==> src/rtl/mdr_mem_port.sv <==
// mdr_mem_port: MAR/MDR pair with a memory-side read/write sequencer for the
// Mini SRC datapath. MAR and MDR load from the shared bus while idle. A Read or
// Write starts a req/ack handshake with the RAM. Each transfer ends with a
// one-cycle done pulse, either on ack or on timeout (sticky err).
//
// Ports:
//   clk, clr       rising-edge clock, asynchronous active-high reset
//   BusMuxOut      shared bus value (MAR keeps the low ADDR_W bits)
//   MARin, MDRin   load MAR / MDR from the bus (idle only)
//   Read, Write    start a transfer (Read wins if both are asserted)
//   mem_rdata      RAM read data, valid with mem_ack
//   mem_ack        RAM completion strobe
//   mem_req        transfer request to the RAM
//   mem_we         1 = write, 0 = read (valid while mem_req)
//   mem_addr       MAR contents
//   mem_wdata      MDR contents
//   BusMuxInMDR    MDR contents to the bus multiplexer
//   busy           transfer in progress (XFER and FIN)
//   done           one-cycle pulse at the end of every transfer
//   err            sticky timeout flag, cleared by the next accepted command
module mdr_mem_port #(
  parameter int DATA_W  = 32,
  parameter int ADDR_W  = 9,
  parameter int TIMEOUT = 15
) (
  input  logic              clk,
  input  logic              clr,
  input  logic [DATA_W-1:0] BusMuxOut,
  input  logic              MARin,
  input  logic              MDRin,
  input  logic              Read,
  input  logic              Write,
  input  logic [DATA_W-1:0] mem_rdata,
  input  logic              mem_ack,
  output logic              mem_req,
  output logic              mem_we,
  output logic [ADDR_W-1:0] mem_addr,
  output logic [DATA_W-1:0] mem_wdata,
  output logic [DATA_W-1:0] BusMuxInMDR,
  output logic              busy,
  output logic              done,
  output logic              err
);

  // The timer only has to reach TIMEOUT-1.
  localparam int TW = (TIMEOUT > 1) ? $clog2(TIMEOUT) : 1;
  localparam logic [TW-1:0] TMAX = TW'(TIMEOUT - 1);

  typedef enum logic [1:0] {
    IDLE = 2'd0,
    XFER = 2'd1,
    FIN  = 2'd2
  } state_t;

  state_t            state_q;
  logic [ADDR_W-1:0] mar_q;
  logic [DATA_W-1:0] mdr_q;
  logic [TW-1:0]     timer_q;
  logic              req_q;
  logic              we_q;
  logic              busy_q;
  logic              done_q;
  logic              err_q;

  // MAR intentionally drops the upper bus bits.
  logic unused_bus_hi;
  assign unused_bus_hi = ^BusMuxOut[DATA_W-1:ADDR_W];

  always_ff @(posedge clk or posedge clr) begin
    if (clr) begin
      state_q <= IDLE;
      mar_q   <= '0;
      mdr_q   <= '0;
      timer_q <= '0;
      req_q   <= 1'b0;
      we_q    <= 1'b0;
      busy_q  <= 1'b0;
      done_q  <= 1'b0;
      err_q   <= 1'b0;
    end else begin
      case (state_q)
        IDLE: begin
          // Loads land on the same edge the command is accepted, so a command
          // issued alongside MARin/MDRin sees the new value on mem_addr/mem_wdata.
          if (MARin) mar_q <= BusMuxOut[ADDR_W-1:0];
          if (MDRin) mdr_q <= BusMuxOut;
          if (Read || Write) begin
            state_q <= XFER;
            req_q   <= 1'b1;
            we_q    <= !Read;
            busy_q  <= 1'b1;
            timer_q <= '0;
            err_q   <= 1'b0;
          end
        end
        XFER: begin
          // Ack has priority over a timeout on the same edge.
          if (mem_ack) begin
            if (!we_q) mdr_q <= mem_rdata;
            req_q   <= 1'b0;
            done_q  <= 1'b1;
            state_q <= FIN;
          end else if (timer_q == TMAX) begin
            req_q   <= 1'b0;
            err_q   <= 1'b1;
            done_q  <= 1'b1;
            state_q <= FIN;
          end else begin
            timer_q <= timer_q + TW'(1);
          end
        end
        FIN: begin
          done_q  <= 1'b0;
          busy_q  <= 1'b0;
          state_q <= IDLE;
        end
        default: state_q <= IDLE;
      endcase
    end
  end

  assign mem_req     = req_q;
  assign mem_we      = we_q;
  assign mem_addr    = mar_q;
  assign mem_wdata   = mdr_q;
  assign BusMuxInMDR = mdr_q;
  assign busy        = busy_q;
  assign done        = done_q;
  assign err         = err_q;

endmodule

==> config.mk <==
export PLATFORM = ihp-sg13g2
export DESIGN_NAME = mdr_mem_port
export DESIGN_NICKNAME = d
export VERILOG_FILES = /design/src/rtl/mdr_mem_port.sv
export SDC_FILE = /design/constraint.sdc
export NUM_CORES = 1
export LEC_CHECK = 0
export ABC_AREA = 1
export ABC_CLOCK_PERIOD_IN_PS = 1300
export BUFFER_PORTS_ARGS = -buffer_cell sg13g2_buf_2
export CORE_UTILIZATION = 43
export DETAILED_ROUTE_END_ITERATION = 12
export PLACE_DENSITY = 0.78
export REMOVE_ABC_BUFFERS = 1
export SLEW_MARGIN = 20
export SYNTH_ARGS = -nofsm -noshare
export SYNTH_HDL_FRONTEND = slang
export SYNTH_SLANG_ARGS = --single-unit
==> constraint.sdc <==
create_clock -name clk -period 1.3 [get_ports clk]
set_input_delay 0.26 -clock clk [delete_from_list [all_inputs] [get_ports clk]]
set_output_delay 0.26 -clock clk [all_outputs]
set_load 0.05 [all_outputs]
==> results.txt, run 1 <==
The transition time of the tightest slew-check pin is 0.2144 ns. The most used flip-flop cell after synthesis is sg13g2_dfrbpq_1. The min-delay analysis places its worst path in the category in -> reg. The first global-routing pass estimated 17690 um of wire. The minimum period implied by the final worst setup slack came out at 1.169 ns. Setup repair after global routing left no endpoint under its margin. Summing all placed instances gives a cell area of 6267 um2. The area of the mapped netlist came out at 4966 um2. After detailed routing, the number of remaining DRC violations is 0. Measured along the y axis, the die boundary spans 142.5 um. The worst hold slack across all endpoints came out at 0.1761 ns.

The cell area after layout came out at 6428 um2. The cell with the most instances after synthesis is sg13g2_nand2_1. The HPWL after detailed placement came out at 10140 um.

Once detail routing completed, the nets flagged for antenna violations numbered 0. The relative max-transition margin came out at 0.9145. The count of buffers inserted at the top-level ports is 148.

The horizontal extent of the die came out at 142.5 um. TritonCTS built the clock tree. The top-level I/O count came out at 149. The average routed wire per standard cell is 23.00 um.

The max-fanout violation count is 0. The synthesis-to-finish area growth came out at 29.45%. The via count of the first global-routing pass was 2665.

After the first detailed-routing iteration, the DRC count stood at 130. STA classifies the critical path startpoint as a flop. By count the netlist is led by 114 x sg13g2_nand2_1, 52 x sg13g2_dfrbpq_1, 46 x sg13g2_inv_1.

After detailed routing, the total wire length is 11820 um. The repair_antennas step left the layout with diodes totalling 0. STA classifies the critical path endpoint as a flop. The biggest area contributor in the post-synthesis netlist is sg13g2_dfrbpq_1.

Broken down by cell family, the worst path's largest delay share belongs to buffers and inverters. The area share of the largest cell type after synthesis is 0.5130. After synthesis, the netlist uses 14 different library cells. The cell repeated most along the worst path is sg13g2_buf_1. The largest vdd supply drop came out at 15.02 mV. The number of buffers on the longest clock path came out at 2. By startpoint and endpoint, the worst setup path is classified as reg -> reg. The total core area is 11330 um2. The hold path depth is 2. The initialized floorplan defines 28 standard-cell rows.

The aggregate global-route resource usage came out at 0.07731. The deepest level of the CTS H-tree is 3. The delay of the slowest cell on the worst path came out at 0.21 ns.

After technology mapping, the gate count stands at 365. On the final layout, the worst clock skew is 0.003319 ns. The detail-routed via count per cell came out at 4.986. The clock sink total is 52. The number of max-slew violations in the final report was 0. The largest individual stage delay along the critical path comes from the cell sg13g2_buf_1. The power density of the placed cells came out at 1313 nW/um2.

After synthesis, the cell types taking the most area are sg13g2_dfrbpq_1 51%, sg13g2_nand2_1 17%, sg13g2_buf_1 6.6%, sg13g2_nand3_1 6.6%, sg13g2_o21ai_1 6.4%. The register area share after synthesis is 0.5130. The count of maximum capacitance violations is 0. Of all nets on the critical path, the largest fanout is 8. After clock tree synthesis, the flow added hold-fix buffers numbering 0. The yosys synthesis warning count came out at 1. The overall overflow remaining after global route came out at 0. The signal on the critical path passes through inv_2 -> nand2_2 -> o21ai_1 -> buf_1 -> buf_1 -> nand3_1 -> nand2_1. The initial antenna violation count came out at 0.

The overall die area is 20300 um2. Together, buffers and inverters on the worst path number 3. Of the cells placed in the final design, the portion with a size suffix greater than 1 is 0.3385. During tapcell insertion the tool placed 0 well taps. Summed over all cells, the static leakage comes to 337.6 nW.

The clock-pin slew reported for the worst setup and hold paths after clock tree synthesis is 0.05 ns. The mean instance size in the synthesized netlist is 13.61 um2. The slack of the worst reg-to-reg path came out at 0.13 ns. The count of endpoints failing setup in the final report came out at 0. The total CTS buffers is 9. The synthesized flop and latch total is 52. The number of hold-slack violations in the final timing report came out at 0. The final net count is 583.

The data arrival time of the worst path came out at 1.28 ns. Derived from the worst setup path, the maximum achievable clock frequency is 855.3 MHz. The latest clock arrival within the worst-skew pair came out at 0.22 ns. The initial utilization of the core area, before any placement, comes to 0.4383.

The via count of the routed design came out at 2563. The pin count of the biggest net entering global routing came out at 9. The pre-antenna-repair detailed-routing pass consisted of 4 iterations.

The number of cells on the worst reg-to-reg path is 7. Routability-driven placement finished with a final weighted congestion of 0.5767. The data required time of the critical path came out at 1.41 ns.

The final period utilization came out at 0.8994. At the end of the flow the core is filled with cells to 0.5674. The flow ran to the end, and the final reports show no timing, DRC or antenna violations. Clock tree synthesis selected as its root buffer the cell sg13g2_buf_4. The critical path depth in cells is 7.
==> layer usage <==
| layer | track usage | vias up | wire length (um) |
|---|---|---|---|
| Metal2 | 0.1969 | 1101 | 6558 |
| Metal4 | 0 | 0 | 122 |
| Metal3 | 0.1208 | 21 | 5139 |
| Metal1 | - | 1441 | - |
| Metal5 | 0 | - | 0 |
==> through the flow <==
step | power (W) | TNS, ns | setup WS, ns | std cells
2_1_floorplan | 0.006380 | -46.67 | -1.329 | 315
3_3_place_gp | 0.007794 | 0 | 0.1746 | 501
3_5_place_dp | 0.007900 | 0 | 0.08351 | 501
4_1_cts | 0.008497 | 0 | 0.06799 | 514
5_1_grt | 0.008916 | 0 | 0.0009536 | 514
6_report | 0.008439 | 0 | 0.1308 | 514
==> path summary, 6_finish.rpt <==
check | startpoint | end
min in group asynchronous | clr | state_q[0]
setup / recovery | state_q[1] | BusMuxInMDR[25]
hold / removal | Read | mem_we
setup reg to reg | state_q[1] | BusMuxInMDR[25]
hold reg to reg | mem_addr[0] | mem_addr[0]
max in group asynchronous | clr | BusMuxInMDR[7]
==> kinds of logic (layout without fill, tap and decap cells) <==
kind of cell,count (synthesis),after routing,share of synthesized area
AOI/OAI and AO/OA,47,47,0.08586
muxes,5,5,0.01827
and+or+nand+nor,164,164,0.2561
DFF,52,52,0.5130
buffers and inverters,97,246,0.1268
==> cell type report <==
cell class	count	area, um2
Sequential cell	52	2547
Inverter	47	257.6
Clock buffer	9	130.6
Multi-Input combinational cell	216	1789
Clock inverter	4	21.77
Fill cell	659	4901
Timing Repair Buffer	186	1682
==> flip-flops by register name, indices dropped and copies added (netlist names) <==
signal / count
BusMuxInMDR: 32
err: 1
busy: 1
timer_q: 4
state_q: 2
mem_addr: 9
mem_we: 1
done: 1
mem_req: 1
==> power by group <==
| group | internal (W) | switching (W) |
|---|---|---|
| clock | 0.000265 | 0.000328 |
| sequential | 0.00318 | 0.000335 |
| combinational | 0.00124 | 0.00309 |
==> layout by cell type, fill, tap and decap left out <==
cell type and instances:
sg13g2_a21oi_1 12, sg13g2_buf_1 26, sg13g2_buf_2 154, sg13g2_buf_4 14
sg13g2_buf_8 1, sg13g2_dfrbpq_1 52, sg13g2_inv_1 50, sg13g2_inv_2 1
sg13g2_mux2_1 5, sg13g2_nand2_1 114, sg13g2_nand2_2 2, sg13g2_nand3_1 36
sg13g2_nor2_1 9, sg13g2_nor2_2 2, sg13g2_nor2b_1 1, sg13g2_o21ai_1 35
==> what timing repair did <==
| item | CTS | global route |
|---|---|---|
| endpoints found under the setup margin | 0 | 13 |
| setup buffers | 0 | 0 |
| resized for setup | 0 | 5 |
Power figures use the tool's default switching activity.
==> inputs of run 2 (changes only) <==
--- a/config.mk
+++ b/config.mk
@@ -5,12 +5,12 @@
 export SDC_FILE = /design/constraint.sdc
 export NUM_CORES = 1
 export LEC_CHECK = 0
-export ABC_AREA = 1
 export ABC_CLOCK_PERIOD_IN_PS = 1300
 export BUFFER_PORTS_ARGS = -buffer_cell sg13g2_buf_2
+export CORE_ASPECT_RATIO = 1.4
 export CORE_UTILIZATION = 43
 export DETAILED_ROUTE_END_ITERATION = 12
-export PLACE_DENSITY = 0.78
+export PLACE_DENSITY = 0.79
 export REMOVE_ABC_BUFFERS = 1
 export SLEW_MARGIN = 20
 export SYNTH_ARGS = -nofsm -noshare
==> run 2 against run 1 <==
  * Sequential share of layout area increased by 2.9 points
  * Highest routed layer unchanged
  * Critical path type unchanged
  * Final cell count decreased by 30%
  * Clock power about the same
  * Worst setup slack improved by 0.039 ns
  * First-iteration DRC count decreased by 49%
  * Fmax increased by 3.5%
  * Die area decreased by 2.9%
  * Via count decreased by 26%
  * Clock-buffer cell count unchanged
  * Routed wire length decreased by 15%
==> results.txt, run 2 <==
The run finished with clean final reports. The final weighted congestion in routability-driven placement came out at 0.5631 (-2.4%). By area the synthesized netlist is led by sg13g2_dfrbpq_1 54%, sg13g2_mux2_1 28%, sg13g2_buf_1 5.2%, sg13g2_buf_16 2.9%, sg13g2_o21ai_1 1.3%. The mux share of post-synthesis cell area came to 0.2795 (+0.2612).

The number of buffers on the longest clock path is 2 (unchanged). The via count of the first global-routing pass came to 2098 (-21%). The transition time of the tightest slew-check pin came out at 0.3499 ns (+0.1355 ns).

The clock sink total is 52 (unchanged). The relative max-transition margin is 0.8604 (-0.05405). The yosys synthesis warning count came to 1 (unchanged).

The classification of the worst setup path is reg -> reg. The initial antenna violation count is 0 (unchanged). The latest clock arrival within the worst-skew pair came out at 0.24 ns (+0.02 ns). The detailed-routed wire length on Metal4 is 156 um (+28%). The count of buffers inserted at the top-level ports came out at 148 (unchanged).

In this run the worst hold path is classified as in -> reg. The minimum period implied by the final worst setup slack came out at 1.130 ns (-0.03908 ns). The area of the multi-input gates came out at 1702 um2 (-4.9%).

The buffer count from post-CTS setup fixing came out at 0 (unchanged). The proportion of layout cells with a drive suffix above 1 came out at 0.4777 (+0.1391). In the layout the commonest cells are 157 x sg13g2_buf_2, 73 x sg13g2_mux2_1, 52 x sg13g2_dfrbpq_1.

The worst clock skew is 0.007258 ns (+0.003938 ns). The power density of the placed cells came out at 1452 nW/um2 (+11%). The final setup slack of the worst path is 0.1699 ns (+0.03908 ns).

The count of endpoints failing setup in the final report came out at 0 (unchanged). The register area share after synthesis was 0.5375 (+0.02456). The largest total area in the synthesized netlist belongs to sg13g2_dfrbpq_1. The overall die area came to 19700 um2 (-2.9%).

The first-iteration detailed-routing DRC count came out at 66 (-49%). The final period utilization is 0.8693 (-0.03006). The count of standard-cell rows came out at 32 (+14%).

The mean instance size in the synthesized netlist came out at 22.04 um2 (+62%). The non-filler instance count after layout is 358 (-30%). The fmax is 884.8 MHz (+3.5%). The number of filler cells placed in the layout was 572 (-13%). By count the netlist is led by 73 x sg13g2_mux2_1, 52 x sg13g2_dfrbpq_1, 34 x sg13g2_buf_1. The largest vdd supply drop came to 8.601 mV (-43%).

The average routed wire per standard cell came out at 28.21 um (+23%). The length of the first detailed-routing pass in iterations came to 4 (unchanged). The area taken by flip-flops and latches came out at 2547 um2 (unchanged). The number of hold-slack violations in the final timing report was 0 (unchanged). The area of the mapped netlist came out at 4739 um2 (-4.6%). The deepest level of the CTS H-tree came out at 3 (unchanged).

The pin count of the biggest net entering global routing is 9 (unchanged). The max-fanout violation count came out at 0 (unchanged). The area share of the largest cell type after synthesis was 0.5375 (+0.02456). The cell leakage power came out at 336.5 nW (-0.33%). Leaving out fill and tap cells, the most frequent cell in the layout is sg13g2_buf_2. The total DRC errors in the routed layout came out at 0 (unchanged). The first-pass GRT wire length came to 14880 um (-16%). The top-level I/O count is 149 (unchanged). The HPWL after detailed placement came out at 8560 um (-16%). The via count of the routed design is 1904 (-26%). The horizontal extent of the die is 123.7 um (-13%). STA classifies the critical path endpoint as a flop. The total core area is 10680 um2 (-5.7%). The chip height is 159.2 um (+12%). The post-synthesis share of cell area spent on and, or, nand and nor gates was 0.05207 (-0.2041). The data arrival time of the worst path is 1.26 ns (-0.02 ns). By area, the combinational part of the netlist is dominated by multiplexers. The count of instances resized after the clock tree is built is 0 (unchanged). The element type at the critical path start is a flop. The overall overflow remaining after global route came out at 0 (unchanged).

The pre-CTS setup slack came out at 0.08556 ns (+0.002047 ns). The cts-stage hold buffer count came out at 0 (unchanged). The tree is rooted in a sg13g2_buf_4. The number of nets with antenna violations after detailed routing came out at 0 (unchanged). The maximum fanout along the worst path is 8 (unchanged). The total CTS buffers came out at 9 (unchanged). The number of distinct library cells after synthesis came out at 22 (+8). The synthesized instance count is 215 (-41%).

The effective utilization at floorplan is 0.4436 (+0.005273). The sum of routed wire length over all layers is 10100 um (-15%). The parity-gate share of the synthesized area counting xor and xnor cells came out at 0 (unchanged). The highest signal layer in the routed design is Metal4. Setup repair after global routing left no endpoint under its margin. The antenna diode count came out at 0 (unchanged). The length of routed wiring on Metal2 came to 5622 um (-14%).

The most used flip-flop cell after synthesis is sg13g2_dfrbpq_1. The Metal3 routed wirelength came out at 4321 um (-16%). The data required time of the critical path is 1.43 ns (+0.02 ns). The aggregate global-route resource usage is 0.06953 (-0.007773). The synthesized flop and latch total came out at 52 (unchanged). The area fraction in compound gates after synthesis came out at 0.02755 (-0.05831). The placed cell count is 345 (-31%). The detail-routed via count per cell was 5.318 (+6.7%). The count of maximum capacitance violations is 0 (unchanged). The final net count was 427 (-27%).

The TritonCTS clock tree is built. The number of max-slew violations in the final report came to 0 (unchanged). The inserted tap cell count came out at 0 (unchanged). The clock-pin slew reported for the worst setup and hold paths after clock tree synthesis was 0.05 ns (about the same). Among all cell types in the netlist, the one instantiated most often is sg13g2_mux2_1. The flip-flop count of the largest register after layout is 32 (unchanged). The synthesis-to-finish area growth is 26.38%.
[run 2: per-layer routing]
| layer | vias up | GRT usage |
|---|---|---|
| Metal1 | 1034 | - |
| Metal2 | 844 | 0.1818 |
| Metal3 | 26 | 0.1039 |
| Metal4 | 0 | 0.002600 |
| Metal5 | - | 0 |
[run 2: final cells by class]
| type | count | area share |
|---|---|---|
| Clock buffer | 9 | 0.02181 |
| Multi-Input combinational cell | 115 | 0.2842 |
| Inverter | 6 | 0.005453 |
| Clock inverter | 4 | 0.003635 |
| Sequential cell | 52 | 0.4253 |
| Timing Repair Buffer | 172 | 0.2596 |
[run 2: stage by stage]
step	utilization	setup TNS [ns]	cell area, um2	power (W)	hold WS, ns
after detailed placement	0.5464	0	5837	0.008189	0.2900
after global placement	0.5464	0	5837	0.008127	0.2782
after CTS	0.5606	0	5989	0.008781	0.1530
final	0.5606	0	5989	0.008697	0.1593
after global routing	0.5606	0	5989	0.009072	0.1402
after floorplan	-	-34.94	4282	0.006882	0.2993
[run 2: worst max-delay path: stages, from the launching register on]
cell and delay, ns:
sg13g2_dfrbpq_1 0.24, sg13g2_nor2b_2 0.15, sg13g2_buf_2 0.15, sg13g2_buf_2 0.17
sg13g2_mux2_1 0.19, sg13g2_mux2_1 0.11
[run 2: logic make-up (layout without fill, tap and decap cells)]
| kind of cell | Yosys count | after routing |
|---|---|---|
| AO/OA/AOI/OAI | 14 | 14 |
| buffers and inverters | 48 | 191 |
| flip-flops | 52 | 52 |
| multiplexers | 73 | 73 |
| AND/OR/NAND/NOR | 28 | 28 |
[run 2: worst paths after layout]
check                                start               to  slack (ns)  cells after the start
min in group asynchronous              clr   BusMuxInMDR[3]        0.36                      2
worst min register to register         err              err        0.30                      2
worst max-delay path            state_q[0]  BusMuxInMDR[13]        0.17                      5
worst min-delay path                  Read           mem_we        0.16                      2
worst max register to register  state_q[0]  BusMuxInMDR[13]        0.17                      5
max in group asynchronous              clr  BusMuxInMDR[28]        0.59                      4
[run 2: report_power, final]
group          total [W]  internal, W  switching, W
clock network   0.000595     0.000264      0.000331
logic            0.00453      0.00167       0.00286
registers        0.00357      0.00322      0.000350
total            0.00870      0.00515       0.00354
==> inputs of run 3 (changes only) <==
--- a/config.mk
+++ b/config.mk
@@ -8,9 +8,10 @@
 export ABC_CLOCK_PERIOD_IN_PS = 1300
 export BUFFER_PORTS_ARGS = -buffer_cell sg13g2_buf_2
 export CORE_ASPECT_RATIO = 1.4
-export CORE_UTILIZATION = 43
+export CORE_MARGIN = 20
+export CORE_UTILIZATION = 40
 export DETAILED_ROUTE_END_ITERATION = 12
-export PLACE_DENSITY = 0.79
+export PLACE_DENSITY = 0.74
 export REMOVE_ABC_BUFFERS = 1
 export SLEW_MARGIN = 20
 export SYNTH_ARGS = -nofsm -noshare
==> run 3 against run 2 <==
  * Critical path depth did not move
  * Clock power rose by 3%
  * Critical endpoint is now BusMuxInMDR[23]
  * Highest routed layer unchanged
  * Power rose by 0.67%
  * Clock-buffer cell count did not move
  * Clock skew fell by 0.00080 ns
  * Sequential cell count did not move
  * Final cell count rose by 0.56%
  * Combinational power rose by 0.9%
  * Critical path type unchanged
  * Cell area rose by 0.48%
  * Routed wire length rose by 7.4%
==> results.txt, run 3 (synthesis results as in run 2) <==
The flow ran to the end, and the final reports show no timing, DRC or antenna violations. The deepest level of the CTS H-tree was 3 (unchanged). The average routed wire per standard cell came to 30.13 um (+6.8%). The number of max-slew violations in the final report came out at 0 (unchanged). The total CTS buffers came to 9 (unchanged). The count of standard-cell rows is 33 (+3.1%). The largest vdd supply drop is 14.23 mV (+65%). Setup repair after global routing left no endpoint under its margin. The via count of the first global-routing pass is 2063 (-1.7%). The final setup slack of the worst path is 0.1286 ns (-0.04130 ns). The aggregate global-route resource usage came to 0.06664 (-0.002891).

The top-level I/O count came out at 149 (unchanged). The initial antenna violation count is 0 (unchanged). The clock tree root buffer cell is sg13g2_buf_4. The buffer count from post-CTS setup fixing is 0 (unchanged).

The setup path with the least slack is of type reg -> reg. The cell leakage power came to 380.8 nW (+13%). The count of endpoints failing setup in the final report came out at 0 (unchanged).

The via count of the routed design came out at 1877 (-1.4%). The horizontal extent of the die was 132.0 um (+6.7%). The inserted tap cell count came out at 0 (unchanged). The overall overflow remaining after global route is 0 (unchanged).

The max-fanout violation count is 0 (unchanged). The placed cell count came out at 347 (+0.58%). The clock-pin slew reported for the worst setup and hold paths after clock tree synthesis came out at 0.05 ns (about the same). The data required time of the critical path came out at 1.43 ns (about the same). The final net count came out at 429 (+0.47%). The clock sink total came out at 52 (unchanged).

The most common cell after layout, fill and taps aside is sg13g2_buf_2. The HPWL after detailed placement came out at 9167 um (+7.1%). The count of instances resized after the clock tree is built came to 0 (unchanged). The transition time of the tightest slew-check pin came out at 0.2937 ns (-0.05628 ns). In the layout the commonest cells are 159 x sg13g2_buf_2, 73 x sg13g2_mux2_1, 52 x sg13g2_dfrbpq_1. The length of the first detailed-routing pass in iterations came to 4 (unchanged).

The latest clock arrival within the worst-skew pair is 0.25 ns (about the same). The pin count of the biggest net entering global routing came out at 9 (unchanged). The worst clock skew is 0.006461 ns (-0.0007971 ns).

The overall die area is 22280 um2 (+13%). The chip height is 168.8 um (+6.0%). The detail-routed via count per cell was 5.214 (-2.0%).

The effective utilization at floorplan was 0.4144 (-0.02921). The antenna diode count is 0 (unchanged). The category of the worst setup path capture point is a flop. The final weighted congestion in routability-driven placement is 0.5768 (+2.4%). STA classifies the critical path startpoint as a flop. The worst hold slack across all endpoints is 0.1586 ns (-0.0006890 ns). The number of hold-slack violations in the final timing report came out at 0 (unchanged). The total core area came out at 11440 um2 (+7.0%).

The data arrival time of the worst path came out at 1.30 ns (+0.04 ns). The flip-flop count of the largest register after layout is 32 (unchanged). The area after detailed placement is 5866 um2 (+0.50%).

The first-iteration detailed-routing DRC count was 77 (+17%). The cts-stage hold buffer count is 0 (unchanged). The number of buffers on the longest clock path is 2 (unchanged).

In this run the worst hold path is classified as in -> reg. The fmax is 853.7 MHz (-3.5%). The cell area after layout came out at 6018 um2 (+0.48%). The count of maximum capacitance violations is 0 (unchanged). The maximum fanout along the worst path was 8 (unchanged). The minimum period implied by the final worst setup slack is 1.171 ns (+0.04130 ns). The synthesis-to-finish area growth came out at 26.99%. TritonCTS built the clock tree. The first-pass GRT wire length was 15600 um (+4.8%). The number of filler cells placed in the layout is 637 (+11%). The final period utilization is 0.9011 (+0.03177). The slack of the worst reg-to-reg path came out at 0.13 ns (-0.04 ns). The pre-CTS setup slack is 0.1271 ns (+0.04159 ns).

The proportion of layout cells with a drive suffix above 1 came out at 0.4778 (about the same). The power density of the placed cells is 1455 nW/um2 (+0.18%). The number of nets with antenna violations after detailed routing is 0 (unchanged). The non-filler instance count after layout is 360 (+0.56%). The sum of routed wire length over all layers was 10850 um (+7.4%). The count of buffers inserted at the top-level ports is 148 (unchanged).

The total DRC errors in the routed layout came to 0 (unchanged). The relative max-transition margin came out at 0.8829 (+0.02245).
==> run 3: changes by cell type in the layout (fill, tap and decap cells not counted), sizes merged <==
cell  previous run  this run
buf            181       183
==> run 3: per-stage QoR <==
step / power (W) / util / setup TNS (ns)
final: 0.008756 / 0.5263 / 0
after global routing: 0.009110 / 0.5263 / 0
after CTS: 0.008832 / 0.5263 / 0
after detailed placement: 0.008223 / 0.5129 / 0
after global placement: 0.008164 / 0.5129 / 0
after floorplan: 0.006882 / - / -34.94
==> run 3: critical path, stage by stage (launching register included) <==
cell and delay [ns]:
sg13g2_dfrbpq_1 0.25, sg13g2_nor2b_2 0.18, sg13g2_buf_2 0.15, sg13g2_buf_2 0.17, sg13g2_mux2_1 0.19, sg13g2_mux2_1 0.12
==> run 3: where the power goes <==
group	internal [W]	switching (W)
Sequential	0.00322	0.000355
Clock	0.000264	0.000350
Combinational	0.00168	0.00288
Total	0.00517	0.00359
==> run 3: layer usage <==
layer / GRT usage / wire [um]
Metal5: 0 / 0
Metal4: 0 / 10
Metal3: 0.1064 / 4897
Metal2: 0.1678 / 5937
==> run 3: final timing paths <==
| kind | depth (start not counted) | end | start |
|---|---|---|---|
| worst max-delay path | 5 | BusMuxInMDR[23] | state_q[0] |
| worst min-delay path | 2 | mem_we | Read |
| worst max register to register | 5 | BusMuxInMDR[23] | state_q[0] |
| worst min register to register | 2 | err | err |
| max in group asynchronous | 4 | mem_addr[6] | clr |
| min in group asynchronous | 2 | BusMuxInMDR[18] | clr |
==> run 3: final cells by class <==
class,instances,area [um2],share of cell area
multi-input cells,115,1702,0.2828
inverters,6,32.66,0.005427
repair buffers,174,1584,0.2632
clock inverters,4,21.77,0.003618
clock buffers,9,130.6,0.02171
flip-flops and latches,52,2547,0.4233
